This run uses the IHP SG13G2 PDK with a modified .lib file. The gates' delay, capacitance and power values were changed, so the results differ from those of the original IHP SG13G2. The other PDK files (.lef, .gds, wire RC) are unchanged.

### config.mk
export PLATFORM = ihp-sg13g2
export DESIGN_NAME = fft_out_serializer
export DESIGN_NICKNAME = d
export VERILOG_FILES = /design/src/rtl/fft_out_serializer.sv
export SDC_FILE = /design/constraint.sdc
export NUM_CORES = 1
export LEC_CHECK = 0
export BUFFER_PORTS_ARGS = -buffer_cell sg13g2_buf_2
export CORE_MARGIN = 20
export CORE_UTILIZATION = 55
export CTS_CLUSTER_SIZE = 8
export DETAILED_ROUTE_END_ITERATION = 10
export LIB_FILES = /design/modified/sg13g2_stdcell_typ_1p20V_25C.lib
export PLACE_DENSITY_LB_ADDON = 0.05
export SLEW_MARGIN = 20
export SYNTH_ARGS = -nofsm -noshare
export SYNTH_HDL_FRONTEND = slang
export SYNTH_SLANG_ARGS = --single-unit
### constraint.sdc
create_clock -name clk -period 1.9 [get_ports clk]
set_clock_uncertainty 0.2 [all_clocks]
set_input_delay 0.095 -clock clk [delete_from_list [all_inputs] [get_ports clk]]
set_output_delay 0.095 -clock clk [all_outputs]
set_load 0.1 [all_outputs]
### src/rtl/fft_out_serializer.sv
// Parallel-to-serial converter for the final stage of an 8-point FFT. It captures one
// bit-reversed frame and streams it out in natural frequency order over a valid/ready handshake.
module fft_out_serializer #(
  parameter int unsigned N = 3,
  localparam int unsigned W = 2 ** N
) (
  input  logic         clk,
  input  logic         rst,
  input  logic [W-1:0] in_0_r,
  input  logic [W-1:0] in_1_r,
  input  logic [W-1:0] in_2_r,
  input  logic [W-1:0] in_3_r,
  input  logic [W-1:0] in_4_r,
  input  logic [W-1:0] in_5_r,
  input  logic [W-1:0] in_6_r,
  input  logic [W-1:0] in_7_r,
  input  logic [W-1:0] in_0_i,
  input  logic [W-1:0] in_1_i,
  input  logic [W-1:0] in_2_i,
  input  logic [W-1:0] in_3_i,
  input  logic [W-1:0] in_4_i,
  input  logic [W-1:0] in_5_i,
  input  logic [W-1:0] in_6_i,
  input  logic [W-1:0] in_7_i,
  input  logic         in_valid,
  output logic         in_ready,
  output logic [W-1:0] out_r,
  output logic [W-1:0] out_i,
  output logic [2:0]   out_idx,
  output logic         out_valid,
  input  logic         out_ready,
  output logic         out_last
);

  typedef enum logic [0:0] {StIdle, StSend} state_e;

  state_e       state_q;
  logic [W-1:0] buf_r_q [8];
  logic [W-1:0] buf_i_q [8];
  logic [W-1:0] in_r    [8];
  logic [W-1:0] in_i    [8];
  logic [2:0]   m_q, m_d;
  logic [W-1:0] out_r_q, out_i_q;
  logic         in_ready_q, out_valid_q, out_last_q;

  function automatic logic [2:0] bitrev3(input logic [2:0] v);
    return {v[0], v[1], v[2]};
  endfunction

  assign in_r[0] = in_0_r;
  assign in_r[1] = in_1_r;
  assign in_r[2] = in_2_r;
  assign in_r[3] = in_3_r;
  assign in_r[4] = in_4_r;
  assign in_r[5] = in_5_r;
  assign in_r[6] = in_6_r;
  assign in_r[7] = in_7_r;
  assign in_i[0] = in_0_i;
  assign in_i[1] = in_1_i;
  assign in_i[2] = in_2_i;
  assign in_i[3] = in_3_i;
  assign in_i[4] = in_4_i;
  assign in_i[5] = in_5_i;
  assign in_i[6] = in_6_i;
  assign in_i[7] = in_7_i;

  assign m_d = m_q + 3'd1;

  // in_ready is registered so it stays low during reset and rises on the first edge after it;
  // capture is gated on it so a frame is never taken in that reset-release cycle.
  always_ff @(posedge clk or negedge rst) begin
    if (!rst) begin
      state_q     <= StIdle;
      m_q         <= 3'd0;
      in_ready_q  <= 1'b0;
      out_valid_q <= 1'b0;
      out_last_q  <= 1'b0;
      out_r_q     <= '0;
      out_i_q     <= '0;
      for (int k = 0; k < 8; k++) begin
        buf_r_q[k] <= '0;
        buf_i_q[k] <= '0;
      end
    end else begin
      unique case (state_q)
        StIdle: begin
          in_ready_q <= 1'b1;
          if (in_valid && in_ready_q) begin
            for (int k = 0; k < 8; k++) begin
              buf_r_q[k] <= in_r[k];
              buf_i_q[k] <= in_i[k];
            end
            // Sample m=0 lives at entry bitrev(0)=0, so it can be loaded straight from the inputs.
            out_r_q     <= in_r[0];
            out_i_q     <= in_i[0];
            m_q         <= 3'd0;
            out_last_q  <= 1'b0;
            out_valid_q <= 1'b1;
            in_ready_q  <= 1'b0;
            state_q     <= StSend;
          end
        end
        StSend: begin
          if (out_ready) begin
            if (m_q == 3'd7) begin
              m_q         <= 3'd0;
              out_valid_q <= 1'b0;
              out_last_q  <= 1'b0;
              in_ready_q  <= 1'b1;
              state_q     <= StIdle;
            end else begin
              m_q        <= m_d;
              out_r_q    <= buf_r_q[bitrev3(m_d)];
              out_i_q    <= buf_i_q[bitrev3(m_d)];
              out_last_q <= (m_d == 3'd7);
            end
          end
        end
        default: state_q <= StIdle;
      endcase
    end
  end

  assign in_ready  = in_ready_q;
  assign out_valid = out_valid_q;
  assign out_last  = out_last_q;
  assign out_r     = out_r_q;
  assign out_i     = out_i_q;
  assign out_idx   = m_q;

endmodule

### ihp-sg13g2_excerpts/config.mk
# From ihp-sg13g2/config.mk (excerpt)
# A value set with ?= is a default, which the design's own settings replace.
export DONT_USE_CELLS += \
sg13g2_lgcp_1 \
sg13g2_sighold \
sg13g2_slgcp_1 \
sg13g2_dfrbp_2
export MIN_ROUTING_LAYER    ?= Metal2
export MAX_ROUTING_LAYER    ?= Metal5
### ihp-sg13g2_excerpts/tech.lef
# From ihp-sg13g2/lef/sg13g2_tech.lef (excerpt)
LAYER Metal1
  TYPE ROUTING ;
  DIRECTION HORIZONTAL ;
  PITCH 0.42 ;
  WIDTH 0.16 ;
END Metal1
LAYER Metal2
  TYPE ROUTING ;
  DIRECTION VERTICAL ;
  PITCH 0.48 ;
  WIDTH 0.20 ;
END Metal2
LAYER Metal3
  TYPE ROUTING ;
  DIRECTION HORIZONTAL ;
  PITCH 0.42 ;
  WIDTH 0.20 ;
END Metal3
LAYER Metal4
  TYPE ROUTING ;
  DIRECTION VERTICAL ;
  PITCH 0.48 ;
  WIDTH 0.20 ;
END Metal4
LAYER Metal5
  TYPE ROUTING ;
  DIRECTION HORIZONTAL ;
  PITCH 0.42 ;
  WIDTH 0.20 ;
END Metal5
# From ihp-sg13g2/lef/sg13g2_stdcell.lef (excerpt)
SITE CoreSite
  CLASS CORE ;
  SIZE 0.48 BY 3.78 ;
END CoreSite
### ihp-sg13g2_excerpts/setRC.tcl
# From ihp-sg13g2/setRC.tcl (excerpt)
# kohm/um and pF/um, for estimates until the routed wires are extracted.
set_layer_rc -layer Metal2 -resistance 2.53519E-03 -capacitance 1.69121E-04
set_layer_rc -layer Metal3 -resistance 1.54329E-03 -capacitance 1.82832E-04
set_layer_rc -layer Metal4 -resistance 6.31424E-04 -capacitance 1.66454E-04
set_layer_rc -layer Metal5 -resistance 6.84051E-04 -capacitance 8.57431E-05
set_wire_rc -signal -resistance 2.07259E-03 -capacitance 1.73072E-04
set_wire_rc -clock -resistance 2.48603E-03 -capacitance 1.44812E-04
### ihp-sg13g2_excerpts/modified/cells.lib
/* modified .lib (not the original values) */
/* Excerpt of the modified library that the flow read. It holds, for a selection of cell families,
   the type with the most instances after synthesis of run 1. It also covers part of the worst setup
   path after synthesis of run 1. Delay tables are given for some arcs of that path, cut to the rows
   and columns near its slews and loads. Of an arc's conditions, only those that set its delay on
   the path are kept. The other tables are samples, cut to their first index points. Other cells,
   attributes and tables are omitted. */
/* /design/modified/sg13g2_stdcell_typ_1p20V_25C.lib (modified) */
library (sg13g2_stdcell_typ_1p20V_25C) {
  delay_model : table_lookup;
  capacitive_load_unit (1,pf);
  leakage_power_unit : "1pW";
  time_unit : "1ns";
  voltage_unit : "1V";
  nom_voltage : 1.2;
  power_lut_template (POWER_7x7ds1) {
    variable_1 : input_transition_time;
    variable_2 : total_output_net_capacitance;
  }
  lu_table_template (TIMING_DELAY_7x7ds1) {
    variable_1 : input_net_transition;
    variable_2 : total_output_net_capacitance;
  }
  power_lut_template (passive_POWER_7x1ds1) {
    variable_1 : input_transition_time;
  }
  cell (sg13g2_a21oi_1) {
    area : 9.072;
    cell_leakage_power : 140.807;
    pin (Y) {
      direction : "output";
      function : "!((A1*A2)+B1)";
      timing () {
        related_pin : "A1";
        timing_sense : negative_unate;
        timing_type : combinational;
        cell_rise (TIMING_DELAY_7x7ds1) {
          index_1 ("0.0186, 0.0966");
          index_2 ("0.001, 0.0234, 0.039");
          values ( \
            "0.0525394, 0.200147, 0.300984", \
            "0.0813655, 0.236501, 0.337813" \
          );
        }
      }
    }
    pin (A1) {
      direction : "input";
      capacitance : 0.00280295;
    }
    pin (A2) {
      direction : "input";
      capacitance : 0.00283603;
    }
    pin (B1) {
      direction : "input";
      capacitance : 0.00267681;
    }
  }
  cell (sg13g2_and2_1) {
    area : 9.072;
    cell_leakage_power : 82.566;
    pin (X) {
      direction : "output";
      function : "(A*B)";
      timing () {
        related_pin : "A";
        timing_sense : positive_unate;
        timing_type : combinational;
        cell_rise (TIMING_DELAY_7x7ds1) {
          index_1 ("0.0186, 0.0966, 0.174");
          index_2 ("0.001, 0.0234, 0.039");
          values ( \
            "0.0709383, 0.144538, 0.1913", \
            "0.105381, 0.180022, 0.226703", \
            "0.127984, 0.203509, 0.250431" \
          );
        }
      }
    }
    pin (A) {
      direction : "input";
      capacitance : 0.00221203;
    }
    pin (B) {
      direction : "input";
      capacitance : 0.00220642;
    }
  }
  cell (sg13g2_buf_4) {
    area : 14.5152;
    cell_leakage_power : 333.98;
    pin (X) {
      direction : "output";
      function : "A";
    }
    pin (A) {
      direction : "input";
      capacitance : 0.00281363;
    }
  }
  cell (sg13g2_buf_8) {
    area : 23.5872;
    pin (X) {
      direction : "output";
      function : "A";
      timing () {
        related_pin : "A";
        timing_sense : positive_unate;
        timing_type : combinational;
        cell_rise (TIMING_DELAY_7x7ds1) {
          index_1 ("0.0186, 0.0966, 0.174");
          index_2 ("0.001, 0.1872");
          values ( \
            "0.0776599, 0.178908", \
            "0.130213, 0.233096", \
            "0.164404, 0.270016" \
          );
        }
      }
    }
    pin (A) {
      direction : "input";
      capacitance : 0.00650999;
    }
  }
  cell (sg13g2_dfrbpq_1) {
    area : 48.9888;
    cell_leakage_power : 469.675;
    pin (Q) {
      direction : "output";
      function : "IQ";
      timing () {
        related_pin : "CLK";
        timing_sense : non_unate;
        timing_type : rising_edge;
        cell_rise (TIMING_DELAY_7x7ds1) {
          index_1 ("0.0186, 0.0966");
          index_2 ("0.0648, 0.108, 0.18");
          values ( \
            "0.370416, 0.501912, 0.721007", \
            "0.412111, 0.543694, 0.762928" \
          );
        }
      }
    }
    pin (CLK) {
      direction : "input";
      capacitance : 0.00232653;
      internal_power () {
        rise_power (passive_POWER_7x1ds1) {
          index_1 ("0.0186, 0.0966, 0.174");
          values ( \
            "0.0204366, 0.0197219, 0.0197708" \
          );
        }
      }
    }
    pin (D) {
      direction : "input";
      capacitance : 0.00119248;
    }
    pin (RESET_B) {
      direction : "input";
      capacitance : 0.00427279;
    }
    ff (IQ,IQN) {
      clear : "RESET_B'";
      clocked_on : "CLK";
      next_state : "D";
    }
  }
  cell (sg13g2_inv_1) {
    area : 5.4432;
    cell_leakage_power : 64.8933;
    pin (Y) {
      direction : "output";
      function : "!(A)";
      timing () {
        related_pin : "A";
        timing_sense : negative_unate;
        timing_type : combinational;
        cell_rise (TIMING_DELAY_7x7ds1) {
          index_1 ("0.0186, 0.0966, 0.174");
          index_2 ("0.001, 0.0234");
          values ( \
            "0.0294075, 0.121403", \
            "0.0569618, 0.182152", \
            "0.0707268, 0.230273" \
          );
        }
      }
    }
    pin (A) {
      direction : "input";
      capacitance : 0.00229396;
    }
  }
  cell (sg13g2_mux2_1) {
    area : 18.144;
    cell_leakage_power : 307.924;
    pin (X) {
      direction : "output";
      function : "(!S*A0)+(S*A1)";
      timing () {
        related_pin : "S";
        timing_sense : negative_unate;
        timing_type : combinational;
        when : "(A0 * !A1)";
        cell_fall (TIMING_DELAY_7x7ds1) {
          index_1 ("0.0186, 0.0966");
          index_2 ("0.001, 0.0234, 0.039");
          values ( \
            "0.177417, 0.261996, 0.308238", \
            "0.22015, 0.304636, 0.351035" \
          );
        }
      }
      internal_power () {
        related_pin : "S";
        rise_power (POWER_7x7ds1) {
          index_1 ("0.0186, 0.0966, 0.174");
          index_2 ("0.001, 0.0234, 0.039");
          values ( \
            "0.015612, 0.0162667, 0.016314", \
            "0.0154549, 0.0160764, 0.0161768", \
            "0.0154013, 0.0159009, 0.0160069" \
          );
        }
      }
    }
    pin (A0) {
      direction : "input";
      capacitance : 0.00269713;
    }
    pin (A1) {
      direction : "input";
      capacitance : 0.00279807;
    }
    pin (S) {
      direction : "input";
      capacitance : 0.0048988;
    }
  }
  cell (sg13g2_nand2_1) {
    area : 7.2576;
    cell_leakage_power : 53.6221;
    pin (Y) {
      direction : "output";
      function : "!(A*B)";
    }
    pin (A) {
      direction : "input";
      capacitance : 0.00242418;
    }
    pin (B) {
      direction : "input";
      capacitance : 0.00250162;
    }
  }
  cell (sg13g2_nand3_1) {
    area : 9.072;
    pin (Y) {
      direction : "output";
      function : "!(A*B*C)";
      timing () {
        related_pin : "B";
        timing_sense : negative_unate;
        timing_type : combinational;
        cell_fall (TIMING_DELAY_7x7ds1) {
          index_1 ("0.0966, 0.174");
          index_2 ("0.001, 0.0234");
          values ( \
            "0.0705778, 0.198528", \
            "0.0858288, 0.226604" \
          );
        }
      }
    }
    pin (A) {
      direction : "input";
      capacitance : 0.00241901;
    }
    pin (B) {
      direction : "input";
      capacitance : 0.00252797;
    }
    pin (C) {
      direction : "input";
      capacitance : 0.0025025;
    }
  }
  cell (sg13g2_nor2b_1) {
    area : 9.072;
    cell_leakage_power : 148.494;
    pin (Y) {
      direction : "output";
      function : "!(A+!B_N)";
      timing () {
        related_pin : "A";
        timing_sense : negative_unate;
        timing_type : combinational;
        cell_rise (TIMING_DELAY_7x7ds1) {
          index_1 ("0.0186, 0.0966, 0.174");
          index_2 ("0.001, 0.0234, 0.039");
          values ( \
            "0.0536894, 0.255494, 0.392549", \
            "0.0885462, 0.309107, 0.446337", \
            "0.107337, 0.359939, 0.499334" \
          );
        }
      }
    }
    pin (A) {
      direction : "input";
      capacitance : 0.00286501;
    }
    pin (B_N) {
      direction : "input";
      capacitance : 0.00222061;
    }
  }
  cell (sg13g2_o21ai_1) {
    area : 9.072;
    cell_leakage_power : 150.702;
    pin (Y) {
      direction : "output";
      function : "!((A1+A2)*B1)";
      timing () {
        related_pin : "A2";
        timing_sense : negative_unate;
        timing_type : combinational;
        cell_rise (TIMING_DELAY_7x7ds1) {
          index_1 ("0.0186, 0.0966");
          index_2 ("0.001, 0.0234, 0.039");
          values ( \
            "0.0941589, 0.348346, 0.521215", \
            "0.141515, 0.405707, 0.579143" \
          );
        }
      }
      internal_power () {
        related_pin : "B1";
        rise_power (POWER_7x7ds1) {
          index_1 ("0.0186, 0.0966");
          index_2 ("0.001, 0.0234, 0.039");
          values ( \
            "0.0024166, 0.00314943, 0.00313855", \
            "0.00219775, 0.00281263, 0.00286824" \
          );
        }
      }
    }
    pin (A1) {
      direction : "input";
      capacitance : 0.00296696;
    }
    pin (A2) {
      direction : "input";
      capacitance : 0.00293973;
    }
    pin (B1) {
      direction : "input";
      capacitance : 0.00282447;
    }
  }
  cell (sg13g2_xor2_1) {
    area : 14.5152;
    cell_leakage_power : 234.718;
    pin (X) {
      direction : "output";
      function : "(A^B)";
      timing () {
        related_pin : "B";
        timing_sense : non_unate;
        timing_type : combinational;
        cell_rise (TIMING_DELAY_7x7ds1) {
          index_1 ("0.0186, 0.0966");
          index_2 ("0.001, 0.0234");
          values ( \
            "0.0488727, 0.177623", \
            "0.074407, 0.208839" \
          );
        }
      }
    }
    pin (A) {
      direction : "input";
      capacitance : 0.00603253;
    }
    pin (B) {
      direction : "input";
      capacitance : 0.00539239;
    }
  }
}
# results with the modified .lib
# Word level (Yosys, flattened, before mapping)
# Index checks and enable logic that the tools add are counted.
[op_classes]
reduce_logical = 6
bitwise = 2
add_sub_neg = 1
magnitude_cmp = 1
muxes = 34
eq_ne = 6
[op_table]
columns = ["op", "count"]
rows = [
  ["two-way mux 8 bit", 10],
  ["binary-select mux 8 bit (select 3 bit)", 2],
  ["case mux 8 bit (2 select lines)", 2],
  ["two-way mux 1 bit", 12],
  ["two-way mux 3 bit", 3],
  ["case mux 1 bit (2 select lines)", 4],
  ["== test 3 bit, second input constant", 2],
  ["!= test 2 bit, second input constant", 3],
  ["case mux 3 bit (2 select lines)", 1],
  ["AND reduction 2 bit", 3],
  ["AND reduction 3 bit", 2],
  [">= comparator 4 bit, second input constant", 1],
  ["inverter 3 -> 4 bit", 1],
  ["adder 3 x 1 -> 3 bit, second input constant", 1],
  ["!= test 2 x 1 -> 1 bit, second input constant", 1],
  ["logical AND 1 bit", 1],
  ["inverter 1 bit", 1],
]
[word_totals]
in_bits = 132
wordCells = 73
ff_bits = 151

# Longest topological paths before layout
# Gate-level depths: netlist of run 1.
[depth]
depth_word = 8
mapped_depth = 8
ltp_nobuf = 5

# Worst setup path before layout of run 1
# No wires, ideal clock.
[synth_path]
path_type = "register to register"
from = "register m_q[0] (netlist: out_idx[0])"
to = "register out_r_q[3] (netlist: out_r[3])"
path_slack_ps = -13
arrival_ps = 1573
stages_incl_launch_ff = 9
t_required_ps = 1560
setup_time_ps = 140
path_cell_list = "dfrbpq_1 buf_16 nand2_2 xor2_1 buf_8 buf_16 mux2_1 o21ai_1 nand3_1"
[synth_via]
elab_chain_len = 8
[synth_lines]
columns = ["element", "line", "source"]
rows = [
  ["start, declared", "42", "logic [2:0] m_q, m_d;"],
  ["start signal, assigned", "112", "m_q <= m_d;"],
  ["adder 3 x 1 -> 3 bit", "67", "assign m_d = m_q + 3'd1;"],
  ["inverter 3 -> 4 bit (not written as such)", "113", "out_r_q <= buf_r_q[bitrev3(m_d)];"],
  ["binary-select mux 8 bit (select 3 bit)", "113", ""],
  ["two-way mux 8 bit (not written as such) (2 in a row)", "113", ""],
  ["two-way mux 8 bit", "105", "if (m_q == 3'd7) begin"],
  ["two-way mux 8 bit", "104", "if (out_ready) begin"],
  ["case mux 8 bit (2 select lines)", "85", "unique case (state_q)"],
  ["end signal, assigned", "94", "out_r_q <= in_r[0];"],
  ["end signal, assigned", "113", ""],
  ["end, declared", "43", "logic [W-1:0] out_r_q, out_i_q;"],
]
# Several ways; a longest one is shown, not always the timed one. The select of a mux whose other input is x is not followed.
# A chain may end at the register's enable or synchronous reset.

# Worst setup path in the final report of run 1
[layout_path]
from = "register state_q"
to = "register buf_r_q[22] (netlist bit)"
[layout_via]
elab_chain_len = 2
[layout_lines]
columns = ["element", "line", "source"]
rows = [
  ["start, declared", "37", "state_e state_q;"],
  ["start signal, assigned", "73", "state_q <= StIdle;"],
  ["start signal, assigned", "100", "state_q <= StSend;"],
  ["start signal, assigned", "110", "state_q <= StIdle;"],
  ["inverter 1 bit (no line)", "-", ""],
  ["AND reduction 2 bit (no line)", "-", ""],
  ["end signal, assigned by index", "90", "buf_r_q[k] <= in_r[k];"],
  ["end, declared", "38", "logic [W-1:0] buf_r_q [8];"],
]
# Every way passes these cells.

# The excerpt's cells in the synthesized netlist of run 1
[synth_cell_usage]
columns = ["cell", "count", "area_um2"]
rows = [
  ["dfrbpq_1", 151, 7397.3],
  ["mux2_1", 145, 2630.9],
  ["o21ai_1", 39, 353.8],
  ["a21oi_1", 24, 217.7],
  ["nand2_1", 22, 159.7],
  ["buf_4", 15, 217.7],
  ["buf_8", 13, 306.6],
  ["nand3_1", 13, 117.9],
  ["nor2b_1", 10, 90.7],
  ["inv_1", 4, 21.8],
  ["xor2_1", 2, 29.0],
  ["and2_1", 2, 18.1],
  ["types not in the excerpt (10)", 70, 1398.8],
  ["all cells", 510, 12960.2],
]

# Slew, load and delay along the worst setup path after synthesis of run 1
# No wires, ideal clock.
[synth_path_start]
path_type = "register to register"
launch_clock_arrival_ns = 0.0000
[synth_path_arcs]
columns = ["cell", "arc", "edge_in_out", "input_slew_ns", "load_cap_pF", "cell_delay_ns", "t_out_ns"]
rows = [
  ["dfrbpq_1", "CLK -> Q", "rise -> rise", 0.0000, 0.1132, 0.5077, 0.5077],
  ["buf_16", "A -> X", "rise -> rise", 0.5094, 0.0294, 0.2618, 0.7695],
  ["nand2_2", "A -> Y", "rise -> fall", 0.0597, 0.0053, 0.0438, 0.8134],
  ["xor2_1", "B -> X", "fall -> rise", 0.0775, 0.0066, 0.1015, 0.9149],
  ["buf_8", "A -> X", "rise -> rise", 0.0824, 0.0477, 0.1464, 1.0613],
  ["buf_16", "A -> X", "rise -> rise", 0.0549, 0.0476, 0.1150, 1.1764],
  ["mux2_1", "S -> X", "rise -> fall", 0.0380, 0.0028, 0.1948, 1.3712],
  ["o21ai_1", "A2 -> Y", "fall -> rise", 0.0446, 0.0026, 0.1285, 1.4997],
  ["nand3_1", "B -> Y", "rise -> fall", 0.1071, 0.0012, 0.0738, 1.5735],
]
[synth_path_end]
arrival_ns = 1.5735
t_required_ns = 1.5604
path_slack_ns = -0.0131

# results with the modified .lib
==> results of run 1 <==
[flip-flops by register name (all words and copies together), names as in the netlist]
register,cells
state_q,1
out_idx,3
out_i,8
out_r,8
buf_i_q,64
in_ready,1
out_last,1
buf_r_q,64
out_valid,1
[worst register-to-register path: stages, from the launching register on]
cell	delay (ns)
dfrbpq_1	0.27
nor2b_1	0.11
nand2_1	0.10
buf_1	0.26
buf_1	0.39
mux2_1	0.31
[timing repair]
| action | 4_1_cts | 5_1_grt |
|---|---|---|
| hold buffers | 131 | 0 |
| endpoints found under the setup margin | 0 | 11 |
| hold endpoints to repair | 160 | 0 |
| gates resized for setup | 0 | 6 |
[through the flow]
step | utilization | TNS (ns)
floorplan | - | 0
global placement | 0.630 | 0
detailed placement | 0.630 | 0
CTS | 0.793 | 0
global route | 0.794 | -0.0368
finish | 0.794 | 0
[synthesized netlist by cell type, drive strengths merged]
cell,instances
a22oi,2
nor2b,10
inv,4
a221oi,8
mux2,152
dfrbpq,151
o21ai,39
a21oi,24
buf,38
nand2,24
and2,2
nand2b,16
nand3,13
mux4,16
xor2,2
xnor2,1
nor2,8
[power breakdown]
group	switching [mW]	internal [mW]
Sequential	0.577	12.0
Clock	0.948	3.46
Combinational	2.05	3.48
[logic make-up (layout without fill, tap and decap cells)]
kind of cell,Yosys count,count (layout),share of synthesized area
muxes,168,168,0.261
DFF,151,151,0.571
AOI/OAI and AO/OA,73,73,0.0547
and+or+nand+nor,73,73,0.0472
buffers and inverters,42,432,0.0631
xor gates and xnor gates,3,3,0.00336
[per-layer routing]
| metal | GRT usage | share of wire |
|---|---|---|
| Metal5 | 0 | 0.00025 |
| Metal2 | 0.268 | 0.57 |
| Metal4 | 0.000481 | 0.019 |
| Metal3 | 0.147 | 0.41 |
[worst paths after layout]
kind                                from           to  slack, ns
worst min register to register  out_r[0]     out_r[0]       0.12
min in group asynchronous            rst  buf_i_q[30]       0.47
max in group asynchronous            rst  buf_r_q[44]       0.51
worst max-delay path             state_q  buf_r_q[22]       0.11
worst min-delay path            out_r[0]     out_r[0]       0.12
worst max register to register   state_q  buf_r_q[22]       0.11
[layout make-up]
class	count	area (sq um)	area share
multi-input combinational	317	4740	0.265
clock inverter	9	49.0	0.00273
timing repair buffer	370	4210	0.235
inverter	4	21.8	0.00121
clock buffer	49	1500	0.0839
sequential	151	7400	0.413
==> summary.md, run 1 <==
The netlist uses 22 different library cells. Leaving out fill and tap cells, the most frequent cell in the layout is buf_2. Relative to the synthesized area, the layout overhead comes to 38.3%. The logs give 42.2 mm for the wire length of the first global-routing pass and 28.0 mm for the wire length reported by the detailed router.

The run gives 0.863 as the max-slew headroom at the worst pin. The tightest hold path in the finished design has a slack of 0.122 ns. The mapped netlist covers 13,000 sq um. In the routed design, unresolved DRC markers number 0. The run gives 1 as the max-fanout violation count. Along the worst path, the maximum fanout reaches 8. Walking the worst path, the cells encountered are nor2b_1, nand2_1, buf_1, buf_1, mux2_1. In this run the core area contains 39 standard-cell rows. Leaving out fill and tap cells, the most frequent cells in the layout are 175 x buf_2, 150 x dfrbpq_1, 145 x mux2_1, 131 x dlygate4sd3_1, 62 x buf_1. After layout, the worst setup slack is 0.115 ns.

The final critical-path share of the clock period was 0.940. Timing would allow up to 560 MHz. The run finished, with violations left. The final reports fail on fanout limit. TritonCTS built the clock tree.

The total count of hold-check failures in the final report was 0; the final setup violation count was 0. Counting flops and latches in the post-synthesis netlist gives 151. At the pin with the least slew margin, the transition time is 0.344 ns. The power per cell area is 1250 nW/um^2, and the die width is 194 um. The shortest clock period the worst path allows after layout is 1.79 ns, and the area of the die is 37,400 sq um. In this run the worst hold path is classified as reg -> reg. The share of post-route cells with drive strength above 1 came out at 0.262. The Metal2 routed wirelength after detailed routing was 16.0 mm.

The tree is rooted in a buf_8. The number of global-route vias before repair is 5,804, and the HPWL after detailed placement is 19.8 mm. STA puts the critical path data required time at 2.05 ns. For the via count, the log shows 5,339.

The clock tree synthesis step divided the H-tree into 5 levels. For the worst flop-to-flop path, the logic depth is 5. Standard cell with the maximum stage delay on the critical path: buf_1.

The worst setup path is launched from a flip-flop. The tools report the number of maximum-capacitance constraint violations as 0. Worst setup path category: reg -> reg. The number of antenna violations at the first check in global routing is 0. The cell taking the most area after synthesis was dfrbpq_1.

After the last flow step, the layout net total stands at 1,025. The run gives 17 as the largest net degree at the start of global routing. The floorplan step set the die height to 194 um. The worst setup path is captured at a flip-flop.

In this run the remaining antenna-violating nets after routing total 0. The repair_antennas step left the layout with diodes totalling 0. The net count of the mapped netlist was 642; the Metal4 layer wire length in the routed design was 531 um.

For this run the aggregate overflow at the end of global routing stands at 0. The number of setup buffers added after CTS is 0. The via density per instance was 5.93. The final routed wire length divided by cell count came out at 31.1 um. Before CTS, the worst setup slack after placement is 0.0811 ns. STA puts the critical path data arrival time at 1.94 ns.

Power comes to 22.5 mW. The largest single stage delay on the critical path is 0.39 ns. The clock input transition at the sequential cells of the worst setup and hold paths is 0.03 ns, and the cell area after placement is 14,200 sq um. The sum of Metal3 wire segment lengths after detailed routing was 11.4 mm; the count of synthesis-stage warnings from yosys was 1. Once placement completed, the tool counted placed cells totaling 711.

After the flow finishes, the layout carries non-filler instances totaling 900. The top-area cell type share of the netlist area works out to 0.571. The tools report the boundary pin count as 154.

For the instance count of the mapped netlist, the log shows 510. VDD sags by at most 23.5 mV. Sorting the synthesized cells by area gives the leading types as dfrbpq_1 57%, mux2_1 20%, mux4_1 4.7%.

Kind of cell with the highest combined delay on the critical path: buffers and inverters. In this run the static leakage power is 410 nW. Setup repair after global routing could not meet its margin everywhere. The total area inside the core boundary comes to 22,600 sq um. In this run the number of cells on the critical path is 5.

Maximum count of clock buffers along a single path: 3. In this design, the critical path's most frequently occurring cell is buf_1. After synthesis, the mean cell area works out to 25.4 sq um. Counting instances, the worst hold path has a depth of 2.

Initial standard-cell utilization of the core: 0.574. The filler cells instantiated in the layout total 793. In this run, the number of DRC markers left after iteration 0 of detailed routing was 279. The logs give 4 for the first-pass detailed-route iteration total and 0.543 for the routability congestion estimate from global placement. Buffers placed on the I/O ports in this run total 153. After routing the design area is 17,900 sq um.

The critical path contains buffers and inverters numbering 2 combined. The sequential-to-total area share from yosys stat was 0.571; the clock latency on the worst-skew pair was 0.49 ns. The overall routing resource usage is 0.101. For the total CTS buffers, the log shows 49. For this floorplan the total number of well-tap instances is 0. The clock net in this run drives a total of 151 sinks. Count of pins over their slew limit: 0.
Power figures use the tool's default switching activity.
==> inputs of run 2 (changes only) <==
--- a/config.mk
+++ b/config.mk
@@ -11,7 +11,7 @@
 export CTS_CLUSTER_SIZE = 8
 export DETAILED_ROUTE_END_ITERATION = 10
 export LIB_FILES = /design/modified/sg13g2_stdcell_typ_1p20V_25C.lib
-export PLACE_DENSITY_LB_ADDON = 0.05
+export PLACE_DENSITY = 0.9
 export SLEW_MARGIN = 20
 export SYNTH_ARGS = -nofsm -noshare
 export SYNTH_HDL_FRONTEND = slang
# results with the modified .lib
==> run 2 against run 1 <==
  * The run still ends with fanout limit unresolved
  * Non-clock buffer count grew 1
  * Cell area is essentially flat
  * Global-route usage grew 1.2 points
  * Critical path depth is 1 higher
  * Worst setup slack worse by 0.0099 ns
  * Register-to-register slack about the same
  * Fmax down 0.55%
  * Sequential share of layout area is essentially flat
  * Clock power hardly changed
  * Count of clock-buffer cells in the layout did not move
  * Sequential power barely moved
  * Wire length is 12% higher
  * Critical path type unchanged
  * Largest cell class unchanged
==> summary.md, run 2 (same netlist as run 1, synthesis figures left out) <==
The flow ran to the end, but the final reports show violations. The checks that failed: fanout limit. The run gives 0.158 (+0.0112) as the Metal3 track demand over resource in global routing. The worst register-to-register path ends at out_r[0]. The final setup violation count is 0 (unchanged), and the total global routing overflow is 0 (unchanged). In this run the worst setup path terminates at out_r[0].

The boundary pin count is 154 (unchanged). The setup TNS was 0 ns (unchanged). The via density per instance works out to 6.17 (+4.0%).

The global routing usage on Metal4 came out at 0.00433 (+0.00385). The total count of hold-check failures in the final report was 0 (unchanged). For the number of nets in the layout, the log shows 1,026 (+0.098%).

The worst setup path category is reg -> reg. For the largest net degree at the start of global routing, the log shows 17 (unchanged). The tools report the library cell used as clock root buffer as buf_8.

The depth of the CTS H-tree is 5 (unchanged). The tools report the number of fill cells as 740 (-6.7%). For the arrival time reported for the critical path endpoint, the log shows 1.94 ns (about the same).

The global routing stage identified its most utilized layer as Metal2. For the reg2reg setup slack, the log shows 0.10 ns (about the same). The clock latency on the worst-skew pair is 0.49 ns (about the same), and the actual slew at the worst max-slew pin is 0.329 ns (-0.0145 ns). Max-slew headroom at the worst pin: 0.869 (+0.00580).

The commonest non-fill, non-tap cell in the layout was buf_2. The diode insertion count for antenna repair came out at 0 (unchanged). The shortest clock period the worst path allows after layout is 1.80 ns (+0.00993 ns). For the routability congestion estimate from global placement, the log shows 0.577 (+6.2%). The worst ir drop on vdd was 18.7 mV (-21%); the power per cell area was 1260 nW/um^2 (+0.55%). The layout overhead on the synthesized area is 38.2% (about the same). For the number of global-route vias before repair, the log shows 5,942 (+2.4%).

The number of antenna violations at the first check in global routing was 0 (unchanged). The register area came out at 7400 sq um (unchanged). The count of buffers inserted at the top-level ports came out at 153 (unchanged). Initial standard-cell utilization of the core: 0.574 (unchanged). The area of the die was 37,400 sq um (unchanged). Overall power consumption: 22.6 mW (+0.46%). The die width is 194 um (unchanged), and the maximum count of clock buffers along a single path is 3 (unchanged). The clock input transition at the sequential cells of the worst setup and hold paths came out at 0.04 ns (about the same). The worst setup path is captured at a flip-flop. The critical path starts at out_idx[1]. The residual DRC count is 0 (unchanged), and the peak fanout along the critical path is 7 (-1). The count of buffers added by post-CTS timing repair for setup was 0 (unchanged); the Metal2 routed wirelength after detailed routing was 17.4 mm (+9.2%).

For the total CTS buffers, the log shows 49 (unchanged). The HPWL after detailed placement is 20.3 mm (+2.4%). The run gives 151 (unchanged) as the sink count of the clock tree. For the Metal4 layer wire length in the routed design, the log shows 1.40 mm (+160%). The global routing Metal2 resource utilization was 0.303 (+0.0350); the footprint of the multi-input gates was 4740 sq um (unchanged). TritonCTS built the clock tree. Placeable core region: 22,600 sq um (unchanged). STA classifies the critical path startpoint as a flip-flop.

Setup repair after global routing left no endpoint under its margin. Wire length of the first global-routing pass: 46.2 mm (+9.4%). Required time of the critical path: 2.04 ns (about the same). The count of pins over their slew limit came out at 0 (unchanged).

The number of core rows was 39 (unchanged); the sum of Metal3 wire segment lengths after detailed routing was 12.4 mm (+8.2%). The share of post-route cells with drive strength above 1 is 0.254 (-0.00806), and the number of maximum-capacitance constraint violations is 0 (unchanged). For the overall routing resource usage, the log shows 0.112 (+0.0117). The run gives 319 (+14%) as the number of DRC markers in iteration 0.

The final routed wire length divided by cell count was 34.7 um (+12%). The largest registers in the layout are buf_i_q x64, buf_r_q x64. The static leakage is 416 nW (+1.5%), and the max-fanout violation count is 1 (unchanged).

Leaving out fill and tap cells, the most frequent cells in the layout are 170 x buf_2, 150 x dfrbpq_1, 145 x mux2_1, 131 x dlygate4sd3_1, 70 x buf_1. The tools report the via count as 5,559 (+4.1%). The vertical extent of the die was 194 um (unchanged); the worst hold margin was 0.126 ns (+0.00413 ns). The wire length reported by the detailed router came out at 31.3 mm (+12%).

The tools report the final antenna-violating net count as 0 (unchanged). The worst reg2reg path startpoint is out_idx[1]. The logic depth of the worst register-to-register path was 6 (+1); the maximum frequency from static timing analysis was 557 MHz (-0.55%).

The tools report the first-pass detailed-route iteration total as 4 (unchanged). The tapcell count is 0 (unchanged), and the final critical-path share of the clock period is 0.945 (+0.00523). Type of the tightest min-delay check: reg -> reg.
run 2: changes by cell type in the layout (fill, tap and decap cells not counted), sizes merged:
cell and delta:
buf +1
run 2: routing by layer:
layer   share of wire  up-vias
Metal1              -     2763
Metal2           0.56     2618
Metal3           0.40      173
Metal4          0.045        5
Metal5         0.0018        -
run 2: worst max-delay path, cell delays in order, from the launching register on:
cell and delay, ns:
dfrbpq_1 0.28, nand2_2 0.07, xor2_1 0.12, buf_1 0.35, mux2_2 0.34, o21ai_1 0.18
nand3_1 0.12
run 2: how the worst min path moves through the flow:
stage,start,slack (ns),cells past startpoint,endpoint
final,out_last,0.13,2,out_last
after global routing,in_7_i[4],0.14,3,buf_i_q[4]
after CTS,out_last,0.13,2,out_last
after detailed placement,out_last,0.12,2,out_last
after global placement,out_r[2],0.11,2,out_r[2]
after floorplan,rst,0.002,0,buf_i_q[0]
run 2: area by class of cell:
type,count,share of cell area
sequential,151,0.413
multi-input combinational,317,0.265
timing repair buffer,371,0.234
clock buffer,49,0.0840
clock inverter,9,0.00274
inverter,4,0.00122
run 2: through the flow:
| stage | area (sq um) | instances | setup WS, ns | utilization |
|---|---|---|---|---|
| finish | 17900 | 901 | 0.105 | 0.793 |
| global route | 17900 | 901 | 0.0142 | 0.793 |
| CTS | 17900 | 901 | 0.0738 | 0.793 |
| detailed placement | 14200 | 712 | 0.114 | 0.629 |
| global placement | 14200 | 712 | 0.209 | 0.629 |
| floorplan | 13000 | 510 | 0.00641 | - |
run 2: timing repair:
item	4_1_cts	5_1_grt
setup endpoints to repair	0	12
resized for setup	0	4
hold buffers	131	0
hold endpoints to repair	161	0
run 2: report_power, final:
group | switching [mW] | total, mW | internal, mW
Sequential | 0.637 | 12.6 | 12.0
Clock | 0.939 | 4.40 | 3.46
Combinational | 2.13 | 5.58 | 3.45
==> inputs of run 3 (changes only) <==
--- a/config.mk
+++ b/config.mk
@@ -8,6 +8,7 @@
 export BUFFER_PORTS_ARGS = -buffer_cell sg13g2_buf_2
 export CORE_MARGIN = 20
 export CORE_UTILIZATION = 55
+export CTS_BUF_LIST = sg13g2_buf_16
 export CTS_CLUSTER_SIZE = 8
 export DETAILED_ROUTE_END_ITERATION = 10
 export LIB_FILES = /design/modified/sg13g2_stdcell_typ_1p20V_25C.lib
# results with the modified .lib
==> run 3 against run 2 <==
  * The flow still finishes with violations (fanout limit)
  * Critical path depth unchanged
  * Hold slack worse by 0.033 ns
  * Fmax down 0.98%
  * Wire length up 2.0%
  * Count of clock-buffer cells in the layout unchanged
  * Global-route usage up 0.36 points
  * Die area unchanged
  * Sequential power about the same
  * First-iteration DRC count down 4.1%
  * Cell area up 3.9%
  * Critical endpoint is now buf_i_q[21]
==> summary.md, run 3 (same netlist as run 1, synthesis figures left out) <==
STA classifies the critical path endpoint as a flip-flop. In the layout the commonest cells are 170 x buf_2, 150 x dfrbpq_1, 145 x mux2_1, 130 x dlygate4sd3_1, 70 x buf_1. The diode insertion count for antenna repair came out at 0 (unchanged).

The count of pins over their slew limit is 0 (unchanged), and the clock input transition at the sequential cells of the worst setup and hold paths is 0.03 ns (about the same). The total global routing overflow came out at 0 (unchanged). The kind of cell with the highest combined delay along the critical path is buffers and inverters. The share of post-route cells with drive strength above 1 works out to 0.254 (+0.000282).

The startpoint identified for the worst register-to-register timing path is state_q. The die width was 194 um (unchanged); the worst ir drop on vdd was 32.3 mV (+73%). The critical path is of the reg -> reg type. The flow ran to the end, but the final reports show violations.

The logs give 0 (unchanged) for the number of maximum-capacitance constraint violations and 1.85 ns (-0.09 ns) for the arrival time reported for the critical path endpoint. The logs give 39 (unchanged) for the number of core rows and 5 (unchanged) for the depth of the CTS H-tree. The cell occurring most often along the worst timing path was buf_1. The run gives 5 (+1) as the first-pass detailed-route iteration total.

The smallest setup slack after layout came out at 0.0869 ns (-0.0178 ns). The final critical-path share of the clock period is 0.954 (+0.00936), and the count of buffering cells on the critical path with inverters included is 3 (+2). The vertical extent of the die is 194 um (unchanged).

Share of total power in the clock network: 0.257 (+0.062). The run gives 20.6 mW (+9.1%) as the internal power consumption. The final reports fail on fanout limit. The wire length reported by the detailed router is 31.9 mm (+2.0%).

In the final layout, the registers with the most flip-flops are buf_i_q x64, buf_r_q x64. Overall routing resource usage: 0.116 (+0.00365). The static leakage is 414 nW (-0.49%). TritonCTS built the clock tree. The shortest clock period the worst path allows after layout is 1.81 ns (+0.0178 ns), and the required time of the critical path is 1.94 ns (-0.10 ns).

The routability congestion estimate from global placement was 0.577 (unchanged). The area of the die came out at 37,400 sq um (unchanged). For the HPWL after detailed placement, the log shows 20.3 mm (unchanged). Max-slew headroom at the worst pin: 0.870 (+0.00103).

For the final setup violation count, the log shows 0 (unchanged). The tools report the switching power as 3.92 mW (+5.9%). Clock latency on the worst-skew pair: 0.39 ns (-0.10 ns).

On the critical path, the stage with the largest delay is an instance of mux2_1. The initial standard-cell utilization of the core is 0.574 (unchanged), and the largest net degree at the start of global routing is 17 (unchanged). The run gives 712 (unchanged) as the cell total after placement. The part of the power in registers was 0.515 (-0.043); the max-fanout violation count was 1 (unchanged). The setup TNS came out at 0 ns (unchanged).

The run gives 0 (unchanged) as the count of buffers added by post-CTS timing repair for setup. In this run the most critical hold path is launched from in_valid. The tapcell count was 0 (unchanged); the power per cell area was 1320 nW/um^2 (+4.4%). The final non-filler cell total is 900 (-0.11%), and the pre-CTS setup slack is 0.114 ns (unchanged). The commonest non-fill, non-tap cell in the layout was buf_2. The startpoint class of the critical path was a flip-flop.

The maximum cell stage delay along the critical path works out to 0.30 ns (-0.05 ns). In this run the worst hold path is classified as in -> reg. Count of buffers inserted at the top-level ports: 153 (unchanged).

The total CTS buffers came out at 49 (unchanged). The tools report the number of global-route vias before repair as 6,048 (+1.8%). The number of nets in the layout came out at 1,025 (-0.097%). The wire length of the first global-routing pass came out at 47.8 mm (+3.4%). Setup repair after global routing left no endpoint under its margin.

The number of DRC markers in iteration 0 was 306 (-4.1%). For the maximum frequency from static timing analysis, the log shows 552 MHz (-0.98%). The run gives 0.228 (-0.019) as the combinational share of power.

The peak fanout along the critical path is 8 (+1). Walking the worst path, the cells encountered are nor2b_1, nand2_1, buf_2, buf_1, buf_1, mux2_1. Library cell used as clock root buffer: buf_16.

For the placeable core region, the log shows 22,600 sq um (unchanged). The final antenna-violating net count is 0 (unchanged), and the sink count of the clock tree is 151 (unchanged). The boundary pin count came out at 154 (unchanged). The number of antenna violations at the first check in global routing was 0 (unchanged); the via density per instance was 6.34 (+2.7%).

The actual slew at the worst max-slew pin is 0.327 ns (-0.00259 ns), and the layout overhead on the synthesized area is 43.6%. The run gives 0 (unchanged) as the residual DRC count. The via count was 5,705 (+2.6%); the maximum count of clock buffers along a single path was 3 (unchanged).

Origin of the worst setup path: state_q. The final routed wire length divided by cell count was 35.4 um (+2.1%). The switching part of the total power was 0.160 (-0.00400); the total count of hold-check failures in the final report was 0 (unchanged).
## run 3: changes by cell type in the layout (fill, tap and decap cells not counted)
cell and change:
buf_16 +33, dlygate4sd3_1 -1, buf_8 -33
## run 3: path summary, 6_finish.rpt
kind / to / slack (ns) / cells past startpoint
max in group asynchronous: buf_r_q[17] / 0.39 / 4
hold reg to reg: out_i[2] / 0.13 / 2
setup / recovery: buf_i_q[21] / 0.09 / 6
hold / removal: out_valid / 0.09 / 5
setup reg to reg: buf_i_q[21] / 0.09 / 6
min in group asynchronous: buf_r_q[11] / 0.36 / 2
## run 3: repair_timing
item | 4_1_cts | 5_1_grt
endpoints found under the setup margin | 0 | 13
hold buffers | 130 | 0
gates resized for setup | 0 | 4
hold endpoints to repair | 152 | 0
## run 3: area by class of cell
cell class	count	area, sq um
Clock inverter	9	49.0
Inverter	4	21.8
Fill cell	663	3960
Multi-Input combinational cell	317	4740
Timing Repair Buffer	370	4170
Clock buffer	49	2220
Sequential cell	151	7400
## run 3: per-stage QoR
step	power [mW]	hold slack (ns)	instance area, sq um	util
floorplan	17.2	0.00171	13000	-
global placement	17.7	0.106	14200	0.629
finish	24.5	0.0927	18600	0.824
CTS	24.4	0.0763	18600	0.824
detailed placement	17.9	0.118	14200	0.629
global route	25.1	0.111	18600	0.824
## run 3: power groups by stage
stage	Combinational, mW	Clock (mW)	Sequential [mW]
floorplan	4.13	0	13.1
global placement	5.12	0	12.6
detailed placement	5.23	0	12.6
CTS	5.52	6.27	12.6
global route	5.87	6.45	12.7
finish	5.59	6.29	12.6
## run 3: tightest hold or removal path: stages
cell and delay (ns):
buf_2 0.09, nor2b_1 0.12, nand2_1 0.09, buf_2 0.18, nand2_1 0.05
## run 3: layer usage
layer   up-vias  global-route usage  routed length, um
Metal1     2761                   -                  -
Metal5        -                   0                 12
Metal2     2733               0.312              17700
Metal4        6             0.00710               1440
Metal3      205               0.162              12700
